## src/rtl/wb_port_arbiter_if.sv

```systemverilog
// rtl/wb_port_arbiter_if.sv - writeback port arbiter bus: pipe/long-latency requests, RF write port, interlock query
interface wb_port_arbiter_if;
   logic [3:0]  pipe_we;
   logic [4:0]  pipe_waddr;
   logic [31:0] pipe_wdata;
   logic        lu_valid;
   logic        lu_ready;
   logic [4:0]  lu_waddr;
   logic [31:0] lu_wdata;
   logic [3:0]  we;
   logic [4:0]  waddr;
   logic [31:0] wdata;
   logic [4:0]  rd1addr;
   logic [4:0]  rd2addr;
   logic        pend_haz;
   logic        stall_req;

   modport master (
      output pipe_we, pipe_waddr, pipe_wdata,
      output lu_valid, lu_waddr, lu_wdata,
      input  lu_ready,
      input  we, waddr, wdata,
      output rd1addr, rd2addr,
      input  pend_haz, stall_req
   );

   modport slave (
      input  pipe_we, pipe_waddr, pipe_wdata,
      input  lu_valid, lu_waddr, lu_wdata,
      output lu_ready,
      output we, waddr, wdata,
      input  rd1addr, rd2addr,
      output pend_haz, stall_req
   );
endinterface

```

## src/rtl/wb_port_arbiter.sv

```systemverilog
// rtl/wb_port_arbiter.sv - register-file write port arbiter with 2-entry long-latency result buffer (option: WB_STARVE_GUARD_EN)
module wb_port_arbiter #(
   parameter int WAIT_LIMIT = 8
) (
   input  logic             clk,
   input  logic             rst,
   wb_port_arbiter_if.slave bus
);

   // Entry 0 is always the head; entry 1 is only valid when entry 0 is.
   logic [1:0]  v_q,  v_d;
   logic [4:0]  a_q  [2];
   logic [4:0]  a_d  [2];
   logic [31:0] d_q  [2];
   logic [31:0] d_d  [2];

   logic       pipe_wr;
   logic       pipe_full;
   logic       lu_ready_i;
   logic       push;
   logic       pop;
   logic [1:0] inval;
   logic [1:0] keep;

   // Next buffer contents: remove popped/overwritten entries, compact, then append the new result.
   always_comb begin
      pipe_wr    = |bus.pipe_we;
      pipe_full  = (bus.pipe_we == 4'hF);
      lu_ready_i = rst & ~v_q[1];
      push       = bus.lu_valid & lu_ready_i & (bus.lu_waddr != 5'd0);
      pop        = ~pipe_wr & v_q[0];
      for (int i = 0; i < 2; i++) begin
         inval[i] = pipe_full & v_q[i] & (a_q[i] == bus.pipe_waddr);
      end
      keep[0] = v_q[0] & ~inval[0] & ~pop;
      keep[1] = v_q[1] & ~inval[1];

      v_d = 2'b00;
      a_d = a_q;
      d_d = d_q;
      case (keep)
         2'b11:   v_d = 2'b11;
         2'b01:   v_d = 2'b01;
         2'b10: begin
            v_d    = 2'b01;
            a_d[0] = a_q[1];
            d_d[0] = d_q[1];
         end
         default: v_d = 2'b00;
      endcase

      if (push) begin
         if (v_d[0]) begin
            v_d[1] = 1'b1;
            a_d[1] = bus.lu_waddr;
            d_d[1] = bus.lu_wdata;
         end else begin
            v_d[0] = 1'b1;
            a_d[0] = bus.lu_waddr;
            d_d[0] = bus.lu_wdata;
         end
      end
   end

   // Buffer state register.
   always_ff @(posedge clk or negedge rst) begin
      if (!rst) begin
         v_q <= 2'b00;
         for (int i = 0; i < 2; i++) begin
            a_q[i] <= 5'd0;
            d_q[i] <= 32'd0;
         end
      end else begin
         v_q <= v_d;
         a_q <= a_d;
         d_q <= d_d;
      end
   end

   // Write port mux (pipeline has priority) and read-after-write interlock query.
   always_comb begin
      bus.we       = 4'h0;
      bus.waddr    = 5'd0;
      bus.wdata    = 32'd0;
      bus.pend_haz = 1'b0;
      if (rst) begin
         if (pipe_wr) begin
            bus.we    = bus.pipe_we;
            bus.waddr = bus.pipe_waddr;
            bus.wdata = bus.pipe_wdata;
         end else if (v_q[0]) begin
            bus.we    = 4'hF;
            bus.waddr = a_q[0];
            bus.wdata = d_q[0];
         end
         for (int i = 0; i < 2; i++) begin
            if (v_q[i] && (((bus.rd1addr != 5'd0) && (bus.rd1addr == a_q[i])) ||
                           ((bus.rd2addr != 5'd0) && (bus.rd2addr == a_q[i])))) begin
               bus.pend_haz = 1'b1;
            end
         end
      end
   end

   assign bus.lu_ready = lu_ready_i;

`ifdef WB_STARVE_GUARD_EN
   localparam logic [7:0] LIMIT = 8'(WAIT_LIMIT);
   logic [7:0] wait_q;

   // Count cycles the head is held off by pipeline writes; saturates so stall_req stays up until it drains.
   always_ff @(posedge clk or negedge rst) begin
      if (!rst) begin
         wait_q <= 8'd0;
      end else if (pop || !v_q[0]) begin
         wait_q <= 8'd0;
      end else if (pipe_wr && (wait_q != LIMIT)) begin
         wait_q <= wait_q + 8'd1;
      end
   end

   assign bus.stall_req = rst & v_q[0] & (wait_q == LIMIT);
`else
   // No starvation guard: legal WAIT_LIMIT is never 0, so stall is never requested.
   assign bus.stall_req = rst & (WAIT_LIMIT == 0);
`endif

endmodule
```

## src/flat_wrapper.sv

```systemverilog
// flat-port wrapper written by rule: the top's interface ports become plain ports
module wb_port_arbiter_flat 
#(
   parameter int WAIT_LIMIT = 8
)
  (clk, rst, bus_pipe_we, bus_pipe_waddr, bus_pipe_wdata, bus_lu_valid, bus_lu_waddr, bus_lu_wdata, bus_lu_ready, bus_we, bus_waddr, bus_wdata, bus_rd1addr, bus_rd2addr, bus_pend_haz, bus_stall_req);
  wb_port_arbiter_if bus_i ();
  input  logic clk;
  input  logic rst;
  input wire logic [$bits(bus_i.pipe_we)-1:0] bus_pipe_we;
  input wire logic [$bits(bus_i.pipe_waddr)-1:0] bus_pipe_waddr;
  input wire logic [$bits(bus_i.pipe_wdata)-1:0] bus_pipe_wdata;
  input wire logic [$bits(bus_i.lu_valid)-1:0] bus_lu_valid;
  input wire logic [$bits(bus_i.lu_waddr)-1:0] bus_lu_waddr;
  input wire logic [$bits(bus_i.lu_wdata)-1:0] bus_lu_wdata;
  output wire logic [$bits(bus_i.lu_ready)-1:0] bus_lu_ready;
  output wire logic [$bits(bus_i.we)-1:0] bus_we;
  output wire logic [$bits(bus_i.waddr)-1:0] bus_waddr;
  output wire logic [$bits(bus_i.wdata)-1:0] bus_wdata;
  input wire logic [$bits(bus_i.rd1addr)-1:0] bus_rd1addr;
  input wire logic [$bits(bus_i.rd2addr)-1:0] bus_rd2addr;
  output wire logic [$bits(bus_i.pend_haz)-1:0] bus_pend_haz;
  output wire logic [$bits(bus_i.stall_req)-1:0] bus_stall_req;
  assign bus_i.pipe_we = bus_pipe_we;
  assign bus_i.pipe_waddr = bus_pipe_waddr;
  assign bus_i.pipe_wdata = bus_pipe_wdata;
  assign bus_i.lu_valid = bus_lu_valid;
  assign bus_i.lu_waddr = bus_lu_waddr;
  assign bus_i.lu_wdata = bus_lu_wdata;
  assign bus_lu_ready = bus_i.lu_ready;
  assign bus_we = bus_i.we;
  assign bus_waddr = bus_i.waddr;
  assign bus_wdata = bus_i.wdata;
  assign bus_i.rd1addr = bus_rd1addr;
  assign bus_i.rd2addr = bus_rd2addr;
  assign bus_pend_haz = bus_i.pend_haz;
  assign bus_stall_req = bus_i.stall_req;
  wb_port_arbiter #(.WAIT_LIMIT(WAIT_LIMIT)) u_core (.clk(clk), .rst(rst), .bus(bus_i));
endmodule
```

## config.mk

```make
export PLATFORM = ihp-sg13g2
export DESIGN_NAME = wb_port_arbiter_flat
export DESIGN_NICKNAME = d
export VERILOG_FILES = /design/src/rtl/wb_port_arbiter_if.sv /design/src/rtl/wb_port_arbiter.sv /design/src/flat_wrapper.sv
export SDC_FILE = /design/constraint.sdc
export NUM_CORES = 1
export LEC_CHECK = 0
export BUFFER_PORTS_ARGS = -buffer_cell sg13g2_buf_2
export CAP_MARGIN = 15
export CELL_PAD_IN_SITES_DETAIL_PLACEMENT = 1
export CELL_PAD_IN_SITES_GLOBAL_PLACEMENT = 1
export CORE_MARGIN = 20
export CORE_UTILIZATION = 45
export DETAILED_ROUTE_END_ITERATION = 10
export HOLD_SLACK_MARGIN = 0.03
export PLACE_DENSITY_LB_ADDON = 0.1
export SLEW_MARGIN = 40
export SYNTH_ARGS = -nofsm -noshare
export SYNTH_HDL_FRONTEND = slang
export SYNTH_SLANG_ARGS = --single-unit
```

## constraint.sdc

```tcl
create_clock -name clk -period 2.65 [get_ports clk]
set_clock_uncertainty 0.1 [all_clocks]
set_input_delay 0.265 -clock clk [delete_from_list [all_inputs] [get_ports clk]]
set_output_delay 0.265 -clock clk [all_outputs]
set_load 0.03 [all_outputs]
```

==> run_results.csv, run 1 <==
group,metric,value,unit
synthesis,yosys_warnings,1,
layout,area_delta_synth_final,24.1,%
synthesis,synthesis.nets,637,
clock_tree,numCtsBuffers,17,
detailed_routing,initialDrtViolationCount,157,
min_path,hp-class,"input pin to register",
timing,fmax,529,MHz
layout,nNetsFinal,839,
synthesis,ys_ff_latch,76,
synthesis,postSynthCellCount,546,
floorplan,fp-row-count,35,
setup_path,path_max_fanout,8,
synthesis,ys_types,30,
clock_tree,cts_setup_buffers,0,
layout,final_util,58.2,%
global_routing,grt_pass1_wl,33900,µm
placed_design,gp_congestion,0.531,
detailed_routing,drt-pass1-iter-count,4,
placed_design,place_ws,0.662,ns
timing,rsz0062_at_grt,"false",
layout,drive_above_1_share,20.3,%
clock_tree,cts.path.max_buffers,2,
clock_tree,root_buffer,"buf_4",
global_routing,grt_pass1_vias,4837,
floorplan,die_x,178,µm
timing,tns,0,ns
power_and_ir_drop,p_per_area,412,nW/µm²
layout,diodes,0,
floorplan,die_h,178,µm
timing,post-route-period-util,71.3,%
synthesis,synth_top_area_cell,"dfrbpq_1",
global_routing,grt_overflow,0,
run,drv_cap,0,
timing,worst_slew_pin_slew,0.239,ns
floorplan,initial_core_util,46.9,%
synthesis,yosysTopAreaCellShare,43.7,%
clock_tree,clock_latency,0.34,ns
layout,finalInstanceArea,10600,µm²
synthesis,synth.top_cells.by_area,"dfrbpq_1 (44%), mux2_1 (7.9%), a22oi_1 (4.7%)",
detailed_routing,drc,0,
setup_path,startpoint_type,"input pin",
setup_path,required,2.29,ns
placed_design,dpl_cell_area,9590,µm²
power_and_ir_drop,power.total,4.36,mW
clock_tree,cts_resized,0,
timing,relSlewSlack,90.5,%
timing,drv_fanout,1,
status,violations,"max-fanout violations",
synthesis,synth_most_common_cell,"dfrbpq_1",
global_routing,grt_usage,9.61,%
global_routing,antenna_found_initial,0,
timing,setup_ws,0.760,ns
detailed_routing,routed_wl,22500,µm
setup_path,crit_type,"input pin to primary output",
synthesis,ys_seq_area_share,43.7,%
synthesis,synth_common_cells,"dfrbpq_1 (76), inv_1 (43), o21ai_1 (42)",
setup_path,reg2reg_from,"u_core.a_q[3]",
synthesis,netlist_area,8520,µm²
detailed_routing,viasPerCell,6.01,
detailed_routing,antenna_left,0,
power_and_ir_drop,power_leakage,478,nW
floorplan,io_pins,135,
clock_tree,clkTransAtPathRegs,0.03,ns
floorplan,core,18200,µm²
clock_tree,clock-sinks,76,
setup_path,end_kind,"primary output",
setup_path,crit_start,"bus_pipe_we[3]",
timing,slew_viol_final,0,
setup_path,arrival,1.52,ns
timing,finalHoldViolCount,0,
synthesis,synth_ff_type,"dfrbpq_1",
status,status,"finished, violations left",
global_routing,grt_max_degree,17,
detailed_routing,num_vias,4506,
min_path,min_from,"bus_lu_wdata[10]",
floorplan,tap_cells,0,
detailed_routing,avgRoutedWirePerCell,30.0,µm
power_and_ir_drop,ir_drop,3970,µV
clock_tree,cts_tree,"built",
timing,fin_crit,1.89,ns
placed_design,portBuffers,133,
floorplan,die-area,31500,µm²
clock_tree,h-tree-depth,4,
synthesis,synth_area_per_cell,15.6,µm²
timing,setup_viol,0,
placed_design,dpl.hpwl,17800,µm
[metal layers]
| metal | part of all wire [%] | GRT usage (%) | vias to the layer above | wire length, µm |
|---|---|---|---|---|
| Metal1 | - | - | 2300 | - |
| Metal2 | 56 | 25.3 | 2137 | 12700 |
| Metal3 | 42 | 14.3 | 69 | 9410 |
| Metal4 | 1.8 | 0.159 | 0 | 407 |
| Metal5 | 0 | 0 | - | 0 |
[registers in the layout, summed over array words and instances (netlist names)]
register	cells
u_core.d_q	64
u_core.a_q	10
u_core.v_q	2
[cells in the final DEF (no fill, tap or decap), types with 3 or more instances in the layout]
cell type      netlist  layout
nor2b_1              3       3
xor2_1              16      16
nor2_1               4       4
inv_1               43      47
mux2_1              37      37
buf_2                3     133
nand2_1             40      40
or2_1               38      38
dlygate4sd3_1        0      35
and2_1               4       4
buf_1               38      69
a21oi_1             41      41
dfrbpq_1            76      76
o21ai_1             42      42
nand3_1             41      41
nor4_1               8       8
xnor2_1             14      14
nand2b_1            37      37
a22oi_1             37      37
buf_8                6      16
[worst max-delay path, stage by stage]
cell and delay (ns):
buf_2 0.07, nor4_1 0.15, buf_1 0.22, buf_1 0.26, buf_1 0.21, nand3_1 0.12, a21oi_1 0.10, buf_2 0.13
[path summary, 6_finish.rpt]
path,slack [ns],to,cells after the start
max,0.76,bus_wdata[10],8
min,0.05,u_core.d_q[10],2
max reg2reg,0.82,u_core.d_q[43],7
min reg2reg,0.20,u_core.d_q[44],2
max in group asynchronous,1.62,u_core.d_q[33],4
min in group asynchronous,0.06,u_core.d_q[27],1
[power breakdown]
group / internal [mW] / switching [mW]
Clock: 0.460 / 0.320
Combinational: 0.568 / 0.473
Sequential: 2.28 / 0.257
[per-stage QoR]
| stage | hold WS (ns) | instances |
|---|---|---|
| 6_report | 0.0504 | 750 |
| 3_5_place_dp | 0.188 | 694 |
| 3_3_place_gp | 0.181 | 694 |
| 4_1_cts | 0.0328 | 745 |
| 2_1_floorplan | 0.163 | 546 |
| 5_1_grt | 0.0382 | 750 |
[area by class of cell]
type / count / area, µm²
fill: 1210 / 7590
multi-input combinational: 372 / 3920
sequential: 76 / 3720
timing repair buffer: 237 / 2280
clock buffer: 17 / 392
inverter: 43 / 234
clock inverter: 4 / 21.8
tie: 1 / 7.26
[timing repair]
item                                    4_1_cts  5_1_grt
endpoints found under the hold margin        30        5
endpoints found under the setup margin        0        0
hold buffers                                 30        5
[kinds of logic (layout without fill, tap and decap cells)]
group / Yosys count / in the layout / share of synthesized area, %
AO/OA/AOI/OAI: 123 / 123 / 14.0
multiplexers: 37 / 37 / 7.88
flip-flops: 76 / 76 / 43.7
buffers and inverters: 97 / 301 / 10.2
AND/OR/NAND/NOR: 182 / 182 / 19.0
XOR/XNOR: 30 / 30 / 5.11
other: 1 / 1 / 0.0852
No activity file was read; power rests on OpenSTA's default activity.
==> run 2: changes to the inputs <==
--- a/config.mk
+++ b/config.mk
@@ -10,7 +10,7 @@
 export CELL_PAD_IN_SITES_DETAIL_PLACEMENT = 1
 export CELL_PAD_IN_SITES_GLOBAL_PLACEMENT = 1
 export CORE_MARGIN = 20
-export CORE_UTILIZATION = 45
+export CORE_UTILIZATION = 42
 export DETAILED_ROUTE_END_ITERATION = 10
 export HOLD_SLACK_MARGIN = 0.03
 export PLACE_DENSITY_LB_ADDON = 0.1
==> constraint.sdc (replaced) <==
create_clock -name clk -period 1.9 [get_ports clk]
set_clock_uncertainty 0.1 [all_clocks]
set_input_delay 0.19 -clock clk [delete_from_list [all_inputs] [get_ports clk]]
set_output_delay 0.19 -clock clk [all_outputs]
set_load 0.03 [all_outputs]
==> run 2 against run 1 <==
Compared with the run above:
- the run still ends with max-fanout violations unresolved
- sequential cell count unchanged
- critical path depth fell by 3
- non-clock buffer count rose by 6
- utilization down 1.0 points
- first-iteration DRC count down 3.2%
- sequential power is 39% higher
- design area rose by 4.6%
- highest routed layer is now Metal5
==> run_results.csv, run 2 (synthesized netlist as in run 1, its figures left out) <==
group,metric,value,unit
floorplan,die_h,182,µm
timing,setup_ws,0.203,ns
layout,area_delta_synth_final,29.8,%
clock_tree,cts.path.max_buffers,2,
detailed_routing,avgRoutedWirePerCell,29.4,µm
timing,tns,0,ns
status,status,"finished, violations left",
detailed_routing,wl_metal2,12300,µm
timing,rsz0062_at_grt,"false",
power_and_ir_drop,seqPwrFrac,51.8,%
global_routing,grt_usage,9.03,%
clock_tree,numCtsBuffers,17,
floorplan,io_pins,135,
setup_path,crit_cells,5,
layout,stdcell_count,756,
layout,regMostFlops,"u_core.d_q",
min_path,whs_path_depth,4,
clock_tree,cts_tree,"built",
setup_path,path_common_cell,"buf_1",
floorplan,core,19300,µm²
clock_tree,cts_setup_buffers,0,
layout,largest_reg_flops,64,
setup_path,cp_slowest_stage_delay,0.30,ns
layout,finalInstanceArea,11100,µm²
setup_path,arrival,1.41,ns
floorplan,tap_cells,0,
timing,setup_viol,0,
global_routing,antenna_found_initial,0,
power_and_ir_drop,combPwrFrac,21.8,%
floorplan,die_x,182,µm
placed_design,place_ws,0.155,ns
setup_path,crit_chain,"buf_1, buf_1, nand3_1, a21oi_1, buf_2",
setup_path,critPathSlowestCell,"dfrbpq_1",
global_routing,grt_max_degree,17,
setup_path,required,1.61,ns
timing,fin_crit,1.70,ns
setup_path,crit_buf_inv,3,
power_and_ir_drop,power_leakage,528,nW
global_routing,grt_pass1_vias,4944,
clock_tree,cts_resized,0,
power_and_ir_drop,cell_internal_pwr,5.25,mW
timing,slew_viol_final,0,
detailed_routing,num_vias,4456,
detailed_routing,routed_wl,22300,µm
placed_design,dpl_cell_area,9670,µm²
timing,finalHoldViolCount,0,
timing,post-route-period-util,89.3,%
global_routing,grt_pass1_wl,34600,µm
detailed_routing,drt-pass1-iter-count,4,
setup_path,r2r_slack,0.23,ns
detailed_routing,antenna_left,0,
layout,nNetsFinal,845,
min_path,hp-class,"input pin to register",
detailed_routing,wl_metal4,257,µm
detailed_routing,viasPerCell,5.89,
floorplan,die-area,33300,µm²
setup_path,crit_type,"register to primary output",
detailed_routing,dr_wl_metal3,9670,µm
power_and_ir_drop,pwr-share-clk,26.4,%
clock_tree,h-tree-depth,4,
setup_path,path_max_fanout,8,
power_and_ir_drop,p_per_area,615,nW/µm²
floorplan,initial_core_util,44.1,%
timing,relSlewSlack,89.2,%
global_routing,grt_overflow,0,
layout,drive_above_1_share,21.0,%
clock_tree,postCtsHoldBufs,38,
run,drv_cap,0,
detailed_routing,drc,0,
layout,layout_common_cells,"buf_2 (136), dfrbpq_1 (76), buf_1 (65), inv_1 (47), o21ai_1 (42)",
status,violations,"max-fanout violations",
clock_tree,clock-sinks,76,
power_and_ir_drop,p_sw,1.56,mW
layout,fillers,1307,
detailed_routing,initialDrtViolationCount,152,
layout,diodes,0,
power_and_ir_drop,ir_drop,16700,µV
power_and_ir_drop,p_sw_share,22.9,%
setup_path,path_delay_family,"buffers and inverters",
clock_tree,root_buffer,"buf_8",
placed_design,place_inst,697,
placed_design,portBuffers,133,
layout,reg_top3,"u_core.d_q x64, u_core.a_q x10, u_core.v_q x2",
setup_path,worstRegToRegCells,7,
layout,layout_commonest_cell,"buf_2",
placed_design,dpl.hpwl,17700,µm
clock_tree,clkTransAtPathRegs,0.03,ns
timing,worst_slew_pin_slew,0.272,ns
timing,drv_fanout,1,
setup_path,end_kind,"primary output",
setup_path,startpoint_type,"register",
floorplan,fp-row-count,36,
clock_tree,clock_latency,0.29,ns
placed_design,gp_congestion,0.529,
timing,fmax,589,MHz
-- run 2: worst paths after layout --
| check | from | endpoint |
|---|---|---|
| max in group asynchronous | rst | u_core.d_q[6] |
| worst max-delay path | u_core.v_q[0] | bus_wdata[22] |
| worst max register to register | u_core.a_q[3] | u_core.d_q[43] |
| min in group asynchronous | rst | u_core.d_q[30] |
| worst min-delay path | bus_lu_valid | u_core.v_q[0] |
| worst min register to register | u_core.d_q[44] | u_core.d_q[44] |
-- run 2: final cells by class --
| cell class | count | area [µm²] | share of cell area, % |
|---|---|---|---|
| Sequential cell | 76 | 3720 | 33.6 |
| Timing Repair Buffer | 243 | 2410 | 21.8 |
| Clock inverter | 4 | 21.8 | 0.197 |
| Clock buffer | 17 | 749 | 6.77 |
| Inverter | 43 | 234 | 2.12 |
| Tie cell | 1 | 7.26 | 0.0656 |
| Multi-Input combinational cell | 372 | 3920 | 35.4 |
-- run 2: power by group through the flow --
stage	Combinational (mW)	Clock, mW	Sequential [mW]
final	1.48	1.80	3.53
after global routing	1.65	1.87	3.59
after CTS	1.49	1.82	3.53
after detailed placement	1.42	0	3.54
after global placement	1.37	0	3.52
after floorplan	1.18	0	3.34
-- run 2: tightest hold or removal path, stage by stage --
cell and delay (ns):
buf_2 0.07, and2_1 0.08, a221oi_1 0.12, nand2_1 0.05
-- run 2: per-stage QoR --
| stage | power [mW] | utilization (%) | hold slack (ns) |
|---|---|---|---|
| final | 6.81 | 57.2 | 0.174 |
| after CTS | 6.83 | 57.2 | 0.158 |
| after detailed placement | 4.96 | 50.0 | 0.191 |
| after global placement | 4.89 | 50.0 | 0.183 |
| after global routing | 7.11 | 57.2 | 0.193 |
| after floorplan | 4.53 | - | 0.163 |
-- run 2: metal layers --
metal / vias to the layer above / part of all wire (%) / track usage, %
Metal5: - / 0.013 / 0
Metal4: 2 / 1.2 / 0
Metal3: 49 / 43 / 14.2
Metal2: 2088 / 55 / 22.9
Metal1: 2317 / - / -
